File: src/rtl/itcm_loader.sv
// itcm_loader: boot-time ITCM image loader.
//
// Consumes a byte stream (valid/ready), parses a 16-bit little-endian word
// count N, assembles 4*N data bytes into little-endian 32-bit words and
// writes each word to the ITCM write port. The CPU is held in reset
// (cpu_rst_n=0) until a load completes without error.
//
// Optional build macro: ITCM_LOADER_CSUM_EN
//   When defined, one trailing checksum byte (8-bit sum of all data bytes)
//   is expected after the data; a mismatch ends the load in ERR.
//
// Ports:
//   clk, rst          clock, asynchronous active-high reset
//   start             one-cycle pulse; starts a load from IDLE/DONE/ERR
//   in_valid/in_data  byte stream input
//   in_ready          byte accepted when in_valid && in_ready
//   ram_we/ram_addr/ram_din/ram_wem  ITCM write port (one cycle per word)
//   cpu_rst_n         CPU reset, active-low (1 only after a good load)
//   busy/done/err     load status
module itcm_loader #(
  parameter int unsigned ADDR_W = 14,
  parameter int unsigned DATA_W = 32   // fixed at 32: four bytes per word
) (
  input  logic              clk,
  input  logic              rst,
  input  logic              start,
  input  logic              in_valid,
  input  logic [7:0]        in_data,
  output logic              in_ready,
  output logic              ram_we,
  output logic [ADDR_W-1:0] ram_addr,
  output logic [DATA_W-1:0] ram_din,
  output logic [3:0]        ram_wem,
  output logic              cpu_rst_n,
  output logic              busy,
  output logic              done,
  output logic              err
);

  // Word counters are wide enough for any 16-bit N plus one.
  localparam int unsigned CNT_W = 17;
  // Capacity in words, held wide so ADDR_W up to 32 compares correctly.
  localparam logic [32:0] CAP = 33'd1 << ADDR_W;

  typedef enum logic [2:0] {
    S_IDLE,
    S_HDR0,
    S_HDR1,
    S_DATA,
    S_FIN,
    S_DONE,
    S_ERR
`ifdef ITCM_LOADER_CSUM_EN
    , S_CSUM
`endif
  } state_t;

  state_t             state_q, state_d;
  logic [15:0]        n_q, n_d;
  logic [1:0]         byte_cnt_q, byte_cnt_d;
  logic [CNT_W-1:0]   rx_words_q, rx_words_d;
  logic [CNT_W-1:0]   word_cnt_q, word_cnt_d;
  logic [23:0]        word_q, word_d;
  logic               ram_we_q, ram_we_d;
  logic [ADDR_W-1:0]  ram_addr_q, ram_addr_d;
  logic [DATA_W-1:0]  ram_din_q, ram_din_d;
`ifdef ITCM_LOADER_CSUM_EN
  logic [7:0]         sum_q, sum_d;
`endif

  logic        accept;
  logic [15:0] hdr_n;
  logic        all_rx;

  assign hdr_n  = {in_data, n_q[7:0]};
  // Once every data byte is in, stop accepting until the checksum phase.
  assign all_rx = (rx_words_q == CNT_W'(n_q));
  assign accept = in_valid && in_ready;

  // Status outputs decode directly from the registered state.
  always_comb begin
    in_ready  = 1'b0;
    busy      = 1'b0;
    done      = 1'b0;
    err       = 1'b0;
    cpu_rst_n = 1'b0;
    unique case (state_q)
      S_HDR0, S_HDR1: begin
        in_ready = 1'b1;
        busy     = 1'b1;
      end
      S_DATA: begin
        in_ready = !all_rx;
        busy     = 1'b1;
      end
      S_FIN: busy = 1'b1;
`ifdef ITCM_LOADER_CSUM_EN
      S_CSUM: begin
        in_ready = 1'b1;
        busy     = 1'b1;
      end
`endif
      S_DONE: begin
        done      = 1'b1;
        cpu_rst_n = 1'b1;
      end
      S_ERR:   err = 1'b1;
      default: ;
    endcase
  end

  always_comb begin
    state_d    = state_q;
    n_d        = n_q;
    byte_cnt_d = byte_cnt_q;
    rx_words_d = rx_words_q;
    word_cnt_d = word_cnt_q;
    word_d     = word_q;
    ram_we_d   = 1'b0;
    ram_addr_d = ram_addr_q;
    ram_din_d  = ram_din_q;
`ifdef ITCM_LOADER_CSUM_EN
    sum_d      = sum_q;
`endif

    unique case (state_q)
      S_IDLE, S_DONE, S_ERR: begin
        if (start) begin
          state_d    = S_HDR0;
          n_d        = '0;
          byte_cnt_d = '0;
          rx_words_d = '0;
          word_cnt_d = '0;
`ifdef ITCM_LOADER_CSUM_EN
          sum_d      = '0;
`endif
        end
      end

      S_HDR0: begin
        if (accept) begin
          n_d[7:0] = in_data;
          state_d  = S_HDR1;
        end
      end

      S_HDR1: begin
        if (accept) begin
          n_d = hdr_n;
          if ({17'd0, hdr_n} > CAP) begin
            state_d = S_ERR;
          end else if (hdr_n == 16'd0) begin
            state_d = S_FIN;
          end else begin
            state_d = S_DATA;
          end
        end
      end

      S_DATA: begin
        if (accept) begin
          byte_cnt_d = byte_cnt_q + 2'd1;
`ifdef ITCM_LOADER_CSUM_EN
          sum_d      = sum_q + in_data;
`endif
          unique case (byte_cnt_q)
            2'd0: word_d[7:0]   = in_data;
            2'd1: word_d[15:8]  = in_data;
            2'd2: word_d[23:16] = in_data;
            default: begin
              // Fourth byte: hand the full word to the output register so
              // the next word can start assembling during the write cycle.
              ram_we_d   = 1'b1;
              ram_addr_d = ADDR_W'(word_cnt_q);
              ram_din_d  = {in_data, word_q};
              rx_words_d = rx_words_q + CNT_W'(1);
            end
          endcase
        end
        if (ram_we_q) begin
          word_cnt_d = word_cnt_q + CNT_W'(1);
          if (word_cnt_q + CNT_W'(1) == CNT_W'(n_q)) begin
            state_d = S_FIN;
          end
        end
      end

      S_FIN: begin
`ifdef ITCM_LOADER_CSUM_EN
        state_d = S_CSUM;
`else
        state_d = S_DONE;
`endif
      end

`ifdef ITCM_LOADER_CSUM_EN
      S_CSUM: begin
        if (accept) begin
          state_d = (in_data == sum_q) ? S_DONE : S_ERR;
        end
      end
`endif

      default: state_d = S_IDLE;
    endcase
  end

  always_ff @(posedge clk or posedge rst) begin
    if (rst) begin
      state_q    <= S_IDLE;
      n_q        <= '0;
      byte_cnt_q <= '0;
      rx_words_q <= '0;
      word_cnt_q <= '0;
      word_q     <= '0;
      ram_we_q   <= 1'b0;
      ram_addr_q <= '0;
      ram_din_q  <= '0;
`ifdef ITCM_LOADER_CSUM_EN
      sum_q      <= '0;
`endif
    end else begin
      state_q    <= state_d;
      n_q        <= n_d;
      byte_cnt_q <= byte_cnt_d;
      rx_words_q <= rx_words_d;
      word_cnt_q <= word_cnt_d;
      word_q     <= word_d;
      ram_we_q   <= ram_we_d;
      ram_addr_q <= ram_addr_d;
      ram_din_q  <= ram_din_d;
`ifdef ITCM_LOADER_CSUM_EN
      sum_q      <= sum_d;
`endif
    end
  end

  assign ram_we   = ram_we_q;
  assign ram_addr = ram_addr_q;
  assign ram_din  = ram_din_q;
  assign ram_wem  = ram_we_q ? 4'hF : 4'h0;

endmodule

File: config.mk
export PLATFORM = ihp-sg13g2
export DESIGN_NAME = itcm_loader
export DESIGN_NICKNAME = d
export VERILOG_FILES = /design/src/rtl/itcm_loader.sv
export SDC_FILE = /design/constraint.sdc
export NUM_CORES = 1
export LEC_CHECK = 0
export BUFFER_PORTS_ARGS = -buffer_cell sg13g2_buf_2
export CORE_AREA = 20 20 168 171
export DETAILED_ROUTE_END_ITERATION = 6
export DIE_AREA = 0 0 188 191
export PLACE_DENSITY = 0.76
export SKIP_CTS_REPAIR_TIMING = 1
export SLEW_MARGIN = 15
export SYNTH_ARGS = -nofsm -noshare
export SYNTH_HDL_FRONTEND = slang
export SYNTH_SLANG_ARGS = --single-unit
File: constraint.sdc
create_clock -name clk -period 2.8 [get_ports clk]
set_input_delay 0.14 -clock clk [delete_from_list [all_inputs] [get_ports clk]]
set_output_delay 0.14 -clock clk [all_outputs]
set_load 0.01 [all_outputs]
Word-level counts from Yosys, hierarchy flattened
Cells that the tools add are included.

storage, ports and cells
  input bits = 12
  bits in latches = 0
  logic and storage cells = 87
  memory bits (read-only) = 0
  output and inout bits = 56
  register bits after elaboration = 126
  bits in writable memories = 0
  memories kept = 0

operators by class
  order comparisons = 1
  multiply operators = 0
  shift operators = 0
  reduce and logical (&&, ||, !) cells = 22
  bitwise operators = 2
  div/mod/pow operators = 0
  equality and inequality tests = 17
  mux-type cells = 30
  add/sub/neg operators = 3

operators with widths
  operator                 count
  $mux W17                 4
  $pmux W17 S2             2
  $add A17 B1 Y17 const B  2
  $eq A17 B16 Y1           2
  $mux W16                 2
  $pmux W8 S3              1
  $mux W3                  7
  $reduce_and A3 Y1        7
  $gt A16 B15 Y1 const B   1
  $logic_not A16 Y1        1
  $pmux W8 S2              1
  $pmux W3 S5              1
  $ne A2 B2 Y1 const B     7
  $eq A3 B3 Y1 const B     3
  $mux W8                  1
  $reduce_and A4 Y1        2
  $eq A3 B2 Y1 const B     2
  $mux W1                  6
  $reduce_bool A2 Y1       3
  $reduce_or A3 Y1         2
  $reduce_and A5 Y1        1
  $mux W2                  2
  $mux W4                  1
  $pmux W2 S2              1
  12 further kinds         13

Longest topological paths before layout
Gate-level depths: netlist of the first run.

  depth in word-level cells = 6
  mapped depth = 10
  depth with buffers taken out = 6

Worst setup path after synthesis of the first run
No wires, ideal clock.

  path type = register to register
  start point = register word_cnt_q[6]
  end point = register state_q[2]
  required time = 2680 ps
  period minus slack after synthesis = 1395 ps
  slack = 1405 ps
  library setup time = 120 ps
  path buffers = 2
  stages on the path, launching flop included = 9
  data arrival time = 1275 ps
  path through = dfrbpq_1 -> buf_4 -> nand4_1 -> buf_4 -> nor4_1 -> mux2_1 -> o21ai_1 -> or2_1 -> and4_1

on the way
  word-level cells in the longest chain between the ends = 4

ends and longest elaborated chain
  item                                line  source
  from (decl)                         62    logic [CNT_W-1:0] word_cnt_q, word_cnt_d;
  from (signal assigned)              227   word_cnt_q <= word_cnt_d;
  $add A17 B1 Y17                     182   if (word_cnt_q + CNT_W'(1) == CNT_W'(n_q)) begin
  $eq A17 B16 Y1                      182
  $ne A2 B2 Y1 (no source line)       n/a
  $reduce_and A5 Y1 (no source line)  n/a
  to (signal assigned)                223   state_q <= state_d;
  to (decl)                           58    state_t state_q, state_d;

Every way passes these cells.
A chain may end at the register's enable or synchronous reset.

Worst setup path in the final report of the first run
  start point = register rx_words_q[6]
  end point = register rx_words_q[13]

on the way
  word-level cells in the longest chain between the ends = 6
  elaborated cells between the ends (all ways) = 10
  those cells by class = 1 x add/sub; 2 x eq/ne; 4 x mux; 3 x reduce/logical

ends and longest elaborated chain
  item                                                     line  source
  from (decl)                                              61    logic [CNT_W-1:0] rx_words_q, rx_words_d;
  from (signal assigned)                                   226   rx_words_q <= rx_words_d;
  branches (longest 6 deep; another with $add A17 B1 Y17)  n/a

Parallel ways; which one is timed is not known. The select of a mux whose other input is x is not followed.

==> results of run 1 <==
## worst max-delay path: cells and delay by family, from the launching register on
kind / cells / cell delay, ps
XOR/XNOR: 1 / 120
AND/OR/NAND/NOR: 3 / 480
buffers and inverters: 2 / 430
multiplexers: 1 / 130
flip-flops: 1 / 240
AO/OA/AOI/OAI: 1 / 420
## cell type report
type	instances	share of cell area (%)
clock buffers	49	11.09
clock inverters	2	0.08028
inverters	23	0.9232
multi-input cells	417	34.63
flip-flops and latches	126	45.52
repair buffers	126	7.760
## cells in the mapped netlist
| cell | n | area, um2 |
|---|---|---|
| nand4_1 | 15 | 163.3 |
| or4_1 | 2 | 29.03 |
| nor4_1 | 10 | 108.9 |
| xor2_1 | 21 | 304.8 |
| nor2b_1 | 13 | 117.9 |
| buf_1 | 24 | 174.2 |
| nor2_1 | 28 | 203.2 |
| inv_1 | 23 | 125.2 |
| o21ai_1 | 77 | 698.5 |
| and2_1 | 11 | 99.79 |
| nand3_1 | 34 | 308.4 |
| buf_2 | 13 | 117.9 |
| nor2_2 | 1 | 10.89 |
| nand3b_1 | 8 | 101.6 |
| or3_1 | 12 | 152.4 |
| a21o_1 | 3 | 38.10 |
| xnor2_1 | 9 | 130.6 |
| nor4_2 | 1 | 21.77 |
| and4_1 | 4 | 58.06 |
| buf_4 | 12 | 174.2 |
| nand2_1 | 39 | 283.0 |
| or2_1 | 2 | 18.14 |
| nor3_2 | 2 | 32.66 |
| buf_8 | 12 | 283.0 |
| a22oi_1 | 2 | 21.70 |
| a21oi_1 | 25 | 226.8 |
| a221oi_1 | 5 | 72.58 |
| mux2_1 | 70 | 1270 |
| dfrbpq_1 | 126 | 6173 |
| nor3_1 | 10 | 90.72 |
| nand2b_1 | 9 | 81.65 |
| and3_1 | 4 | 50.80 |
## cells by family (layout without fill, tap and decap cells)
logic type	count (synthesis)	count (layout)	share of synthesized area, %
multiplexers	70	70	10.82
XOR/XNOR	30	30	3.708
buffers and inverters	84	200	7.448
AO/OA/AOI/OAI	112	112	9.007
flip-flops	126	126	52.57
AND/OR/NAND/NOR	205	205	16.46
## power by group through the flow
stage	sequential (mW)	clock (mW)	combinational, mW
CTS	3.18	2.37	0.985
floorplan	3.12	0	0.732
finish	3.18	2.36	0.986
global route	3.21	2.45	1.08
global placement	3.18	0	0.934
detailed placement	3.19	0	0.973
## worst max path at each step
stage / from / end / cells after the start
6_report: rx_words_q[6] / rx_words_q[13] / 8
5_1_grt: rx_words_q[0] / rx_words_q[13] / 8
4_1_cts: rx_words_q[0] / rx_words_q[13] / 8
3_5_place_dp: rx_words_q[0] / rx_words_q[13] / 8
3_3_place_gp: n_q[13] / ram_din[21] / 7
2_1_floorplan: rst / byte_cnt_q[0] / 1
## per-stage QoR
stage / power [mW] / setup WS [ps] / std cells / utilization, % / hold slack (ps)
2_1_floorplan: 3.856 / 296.5 / 627 / - / 271.3
4_1_cts: 6.534 / 867.7 / 743 / 62.22 / 8.723
3_5_place_dp: 4.165 / 890.1 / 692 / 55.27 / 275.8
5_1_grt: 6.747 / 704.7 / 743 / 62.22 / 5.785
6_report: 6.524 / 853.9 / 743 / 62.22 / 20.92
3_3_place_gp: 4.111 / 939.3 / 692 / 55.27 / 275.8
## state kept, by name (all words and copies together) (netlist names)
name,cells
rx_words_q,17
ram_addr,14
ram_din,32
n_q,16
byte_cnt_q,2
word_q,24
state_q,3
word_cnt_q,17
ram_we,1
## routing by layer
metal	share of wire, %	GRT usage, %	vias to the layer above
Metal2	56	22.30	2294
Metal3	41	12.04	124
Metal4	3.1	0.06309	0
Metal5	0	0	-
Metal1	-	-	2519
==> impl_metrics.json, run 1 <==
{
  "status": "finished with violations",
  "violations": "max-fanout violations",
  "synth-seq-cells": 126,
  "ant_nets": 0,
  "crit_chain": "xor2_1 > nor4_1 > nand4_1 > o21ai_1 > buf_1 > buf_1 > nor3_1 > mux2_1",
  "drv_fanout": 1,
  "seqPwrFrac_pct": 48.7,
  "ir_drop_v": 0.007309,
  "vias_per_cell": 6.645,
  "core_area_um2": 21790,
  "finalSetupViolCount": 0,
  "worstMarginPinSlew_ps": 529.3,
  "r2r_cells": 8,
  "io_buffers": 67,
  "htreeDepth": 5,
  "cp_slowest_cell": "o21ai_1",
  "antenna_found_initial": 0,
  "hold_viol_final": 0,
  "stdcell_area_um2": 13560,
  "relSlewSlack_pct": 78.89,
  "drc": 0,
  "cts_max_path_buffers": 3,
  "arrival_ps": 2190,
  "p_sw_mw": 1.392,
  "hold_depth": 2,
  "power_frac_comb_pct": 15.1,
  "r2r-start": "rx_words_q[6]",
  "overflow": 0,
  "clk_pin_slew_ps": 20,
  "initial_core_util_pct": 53.88,
  "p_leak_nw": 617.3,
  "final_cell_mix": "126 x dfrbpq_1, 77 x o21ai_1, 70 x mux2_1, 67 x buf_2, 58 x buf_1",
  "ys_seq_area_share_pct": 52.57,
  "place_area_um2": 12050,
  "critical_path_class": "reg -> reg",
  "seq_area_um2": 6173,
  "area_growth_pct": 15.48,
  "grt_max_degree": 17,
  "routedWlPerCell_um": 29.69,
  "hp-class": "in -> reg",
  "vias": 4937,
  "worst_clock_skew_ps": 10.80,
  "slew_viol_final": 0,
  "clock_latency_ps": 370,
  "numCtsBuffers": 49,
  "synth-warning-count": 1,
  "metal3_length_um": 9023,
  "critical-path-max-stage-delay_ps": 420,
  "die_w_um": 188,
  "num-nets-final": 755,
  "die_h_um": 191,
  "fill_cells": 1052,
  "critPathMaxFanout": 8,
  "syn_avg_cell_area_um2": 18.73,
  "wl_metal4_um": 674,
  "die_area_um2": 35910,
  "cp_common_cell": "buf_1",
  "internal_power_mw": 5.132,
  "num_antenna_cells": 0,
  "fin_crit_ps": 1946,
  "dr.first_iter.drc_count": 279,
  "rsz0062_at_grt": "false",
  "final_common_cell": "dfrbpq_1",
  "period_share_pct": 69.50,
  "syn_inst": 627,
  "worstHoldEndpoint": "word_q[3]",
  "drive_gt1_share_pct": 16.29,
  "multi_input_area_um2": 4696,
  "tap_cells": 0,
  "cts-root-buf": "buf_8",
  "swShare_pct": 21.33,
  "io-pin-count": 68,
  "cap_violations": 0,
  "dr.pass1.iters": 4,
  "fmax_mhz": 513.9,
  "startpoint_type": "flop",
  "wirelength_um": 22060,
  "cts_tree": "built",
  "p_per_area_nw_per_um2": 481.1,
  "clock-sinks": 126,
  "grt_first_pass_wirelength_um": 34440,
  "clockPowerShare_pct": 36.2,
  "cp-end-kind": "flop",
  "drt-metal2-wl_um": 12360,
  "netlist_area_um2": 11740,
  "reg2reg_slack_ps": 850,
  "grt.total_usage_pct": 8.280,
  "dp_hpwl_um": 16290,
  "synth_cell_type_count": 32,
  "place_congestion": 0.5229,
  "rows": 39,
  "setup_tns_ps": 0,
  "regToRegEndpoint": "rx_words_q[13]",
  "grt_pass1_vias": 4948,
  "worstHoldStart": "in_data[3]",
  "cp.required_ps": 3040,
  "synthesis.nets": 639
}
Power figures use the tool's default switching activity.
==> run 2, diff against run 1 <==
- CORE_AREA: 20 20 168 171 -> 20 20 170 173
- DIE_AREA: 0 0 188 191 -> 0 0 190 193
- PLACE_DENSITY: 0.76 -> 0.77
- clock period: 2.8 -> 1.71 ns (I/O delays scaled with it)
==> run 2 against run 1 <==
Effect of this change: the flow still finishes with violations (max-fanout violations); sequential power rose by 64%; largest cell class unchanged; final area up 3.1%; worst hold slack worse by 13 ps; clock power grew 65%; count of clock-buffer cells in the layout is the same; utilization increased by 1.1 points; highest routed layer is now Metal5; critical path type unchanged.
==> impl_metrics.json, run 2 (synthesized netlist as in run 1, its figures left out) <==
{
  "vias_per_cell": 6.827,
  "fin_cells": 782,
  "dp_hpwl_um": 17000,
  "slew_viol_final": 0,
  "cp_slowest_cell": "dfrbpq_1",
  "hold_viol_final": 0,
  "core_area_um2": 22080,
  "worstMarginPinSlew_ps": 423.8,
  "status": "finished with violations",
  "numCtsBuffers": 49,
  "cap_violations": 0,
  "num-nets-final": 794,
  "finalSetupViolCount": 0,
  "dr.first_iter.drc_count": 481,
  "worstHoldEndpoint": "word_q[23]",
  "fin_crit_ps": 1683,
  "area_growth_pct": 19.04,
  "crit_chain": "xor2_1 > nor4_2 > nand4_1 > o21ai_1 > buf_4 > buf_8 > buf_2 > mux2_1",
  "largest_reg_flops": 32,
  "clk_pin_slew_ps": 20,
  "ir_drop_v": 0.006681,
  "dp.cells": 720,
  "hp-class": "in -> reg",
  "fin_util_pct": 63.31,
  "place_congestion": 0.4989,
  "dr.pass1.iters": 4,
  "fmax_mhz": 594.2,
  "regToRegEndpoint": "ram_din[6]",
  "final_common_cell": "dfrbpq_1",
  "p_leak_nw": 628.0,
  "cts-root-buf": "buf_8",
  "clock_latency_ps": 370,
  "vias": 5339,
  "initial_core_util_pct": 53.19,
  "wirelength_um": 23990,
  "stdcell_area_um2": 13980,
  "htreeDepth": 5,
  "arrival_ps": 1920,
  "critical_path_class": "reg -> reg",
  "critPathMaxFanout": 8,
  "grt.total_usage_pct": 8.581,
  "io_buffers": 67,
  "routedWlPerCell_um": 30.68,
  "period_share_pct": 98.43,
  "hold_depth": 2,
  "overflow": 0,
  "critical-path-max-stage-delay_ps": 250,
  "die_area_um2": 36670,
  "drive_gt1_share_pct": 17.01,
  "worst_clock_skew_ps": 17.62,
  "cp.required_ps": 1950,
  "worstHoldStart": "in_data[7]",
  "antenna_found_initial": 0,
  "num_antenna_cells": 0,
  "grt_first_pass_wirelength_um": 36270,
  "startpoint_type": "flop",
  "path_buf_inv": 3,
  "p_per_area_nw_per_um2": 775.4,
  "cts_max_path_buffers": 3,
  "grt_max_degree": 17,
  "crit_family": "simple AND/OR/NAND/NOR gates",
  "rows": 39,
  "clock-sinks": 126,
  "cp-end-kind": "flop",
  "violations": "max-fanout violations",
  "hold_ws_ps": 8.169,
  "grt_pass1_vias": 5223,
  "place_area_um2": 12290,
  "drc": 0,
  "io-pin-count": 68,
  "r2r_cells": 8,
  "die_w_um": 190,
  "die_h_um": 193,
  "relSlewSlack_pct": 83.10,
  "tap_cells": 0,
  "drv_fanout": 1,
  "reg2reg_slack_ps": 30,
  "final_cell_mix": "125 x dfrbpq_1, 82 x buf_1, 77 x o21ai_1, 71 x buf_2, 70 x mux2_1",
  "ant_nets": 0,
  "cts_tree": "built",
  "r2r-start": "rx_words_q[5]"
}
run 2: layer usage:
| metal | routed length (um) | track usage (%) | vias up |
|---|---|---|---|
| Metal1 | - | - | 2587 |
| Metal2 | 13380 | 23.71 | 2556 |
| Metal3 | 9580 | 12.08 | 194 |
| Metal4 | 1011 | 0.02481 | 2 |
| Metal5 | 14 | 0 | - |
run 2: area by class of cell:
cell class,count,area [um2]
Fill cell,997,8099
Sequential cell,126,6174
Multi-Input combinational cell,417,4717
Clock buffer,49,1504
Timing Repair Buffer,165,1444
Inverter,23,127.0
Clock inverter,2,10.89
run 2: worst max-delay path by stage:
stage	from	slack, ps	depth (start not counted)	to
2_1_floorplan	rst	310	1	byte_cnt_q[0]
3_3_place_gp	n_q[0]	170	8	ram_din[14]
3_5_place_dp	n_q[0]	70	8	ram_din[18]
4_1_cts	n_q[0]	20	8	ram_din[18]
5_1_grt	n_q[2]	-50	9	rx_words_q[8]
6_report	rx_words_q[5]	30	8	ram_din[6]
run 2: power by group:
group / internal, mW / switching (mW) / total (mW)
Sequential: 4.85 / 0.356 / 5.21
Combinational: 0.831 / 0.908 / 1.74
Clock: 2.77 / 1.12 / 3.89
Total: 8.45 / 2.39 / 10.8
run 2: per-stage QoR:
step | worst slack, ps | TNS [ps] | power [mW]
2_1_floorplan | 312.6 | 0 | 6.299
3_3_place_gp | 168.3 | 0 | 6.760
3_5_place_dp | 73.88 | 0 | 6.842
4_1_cts | 18.37 | 0 | 10.76
5_1_grt | -52.43 | -485.6 | 11.20
6_report | 26.93 | 0 | 10.84
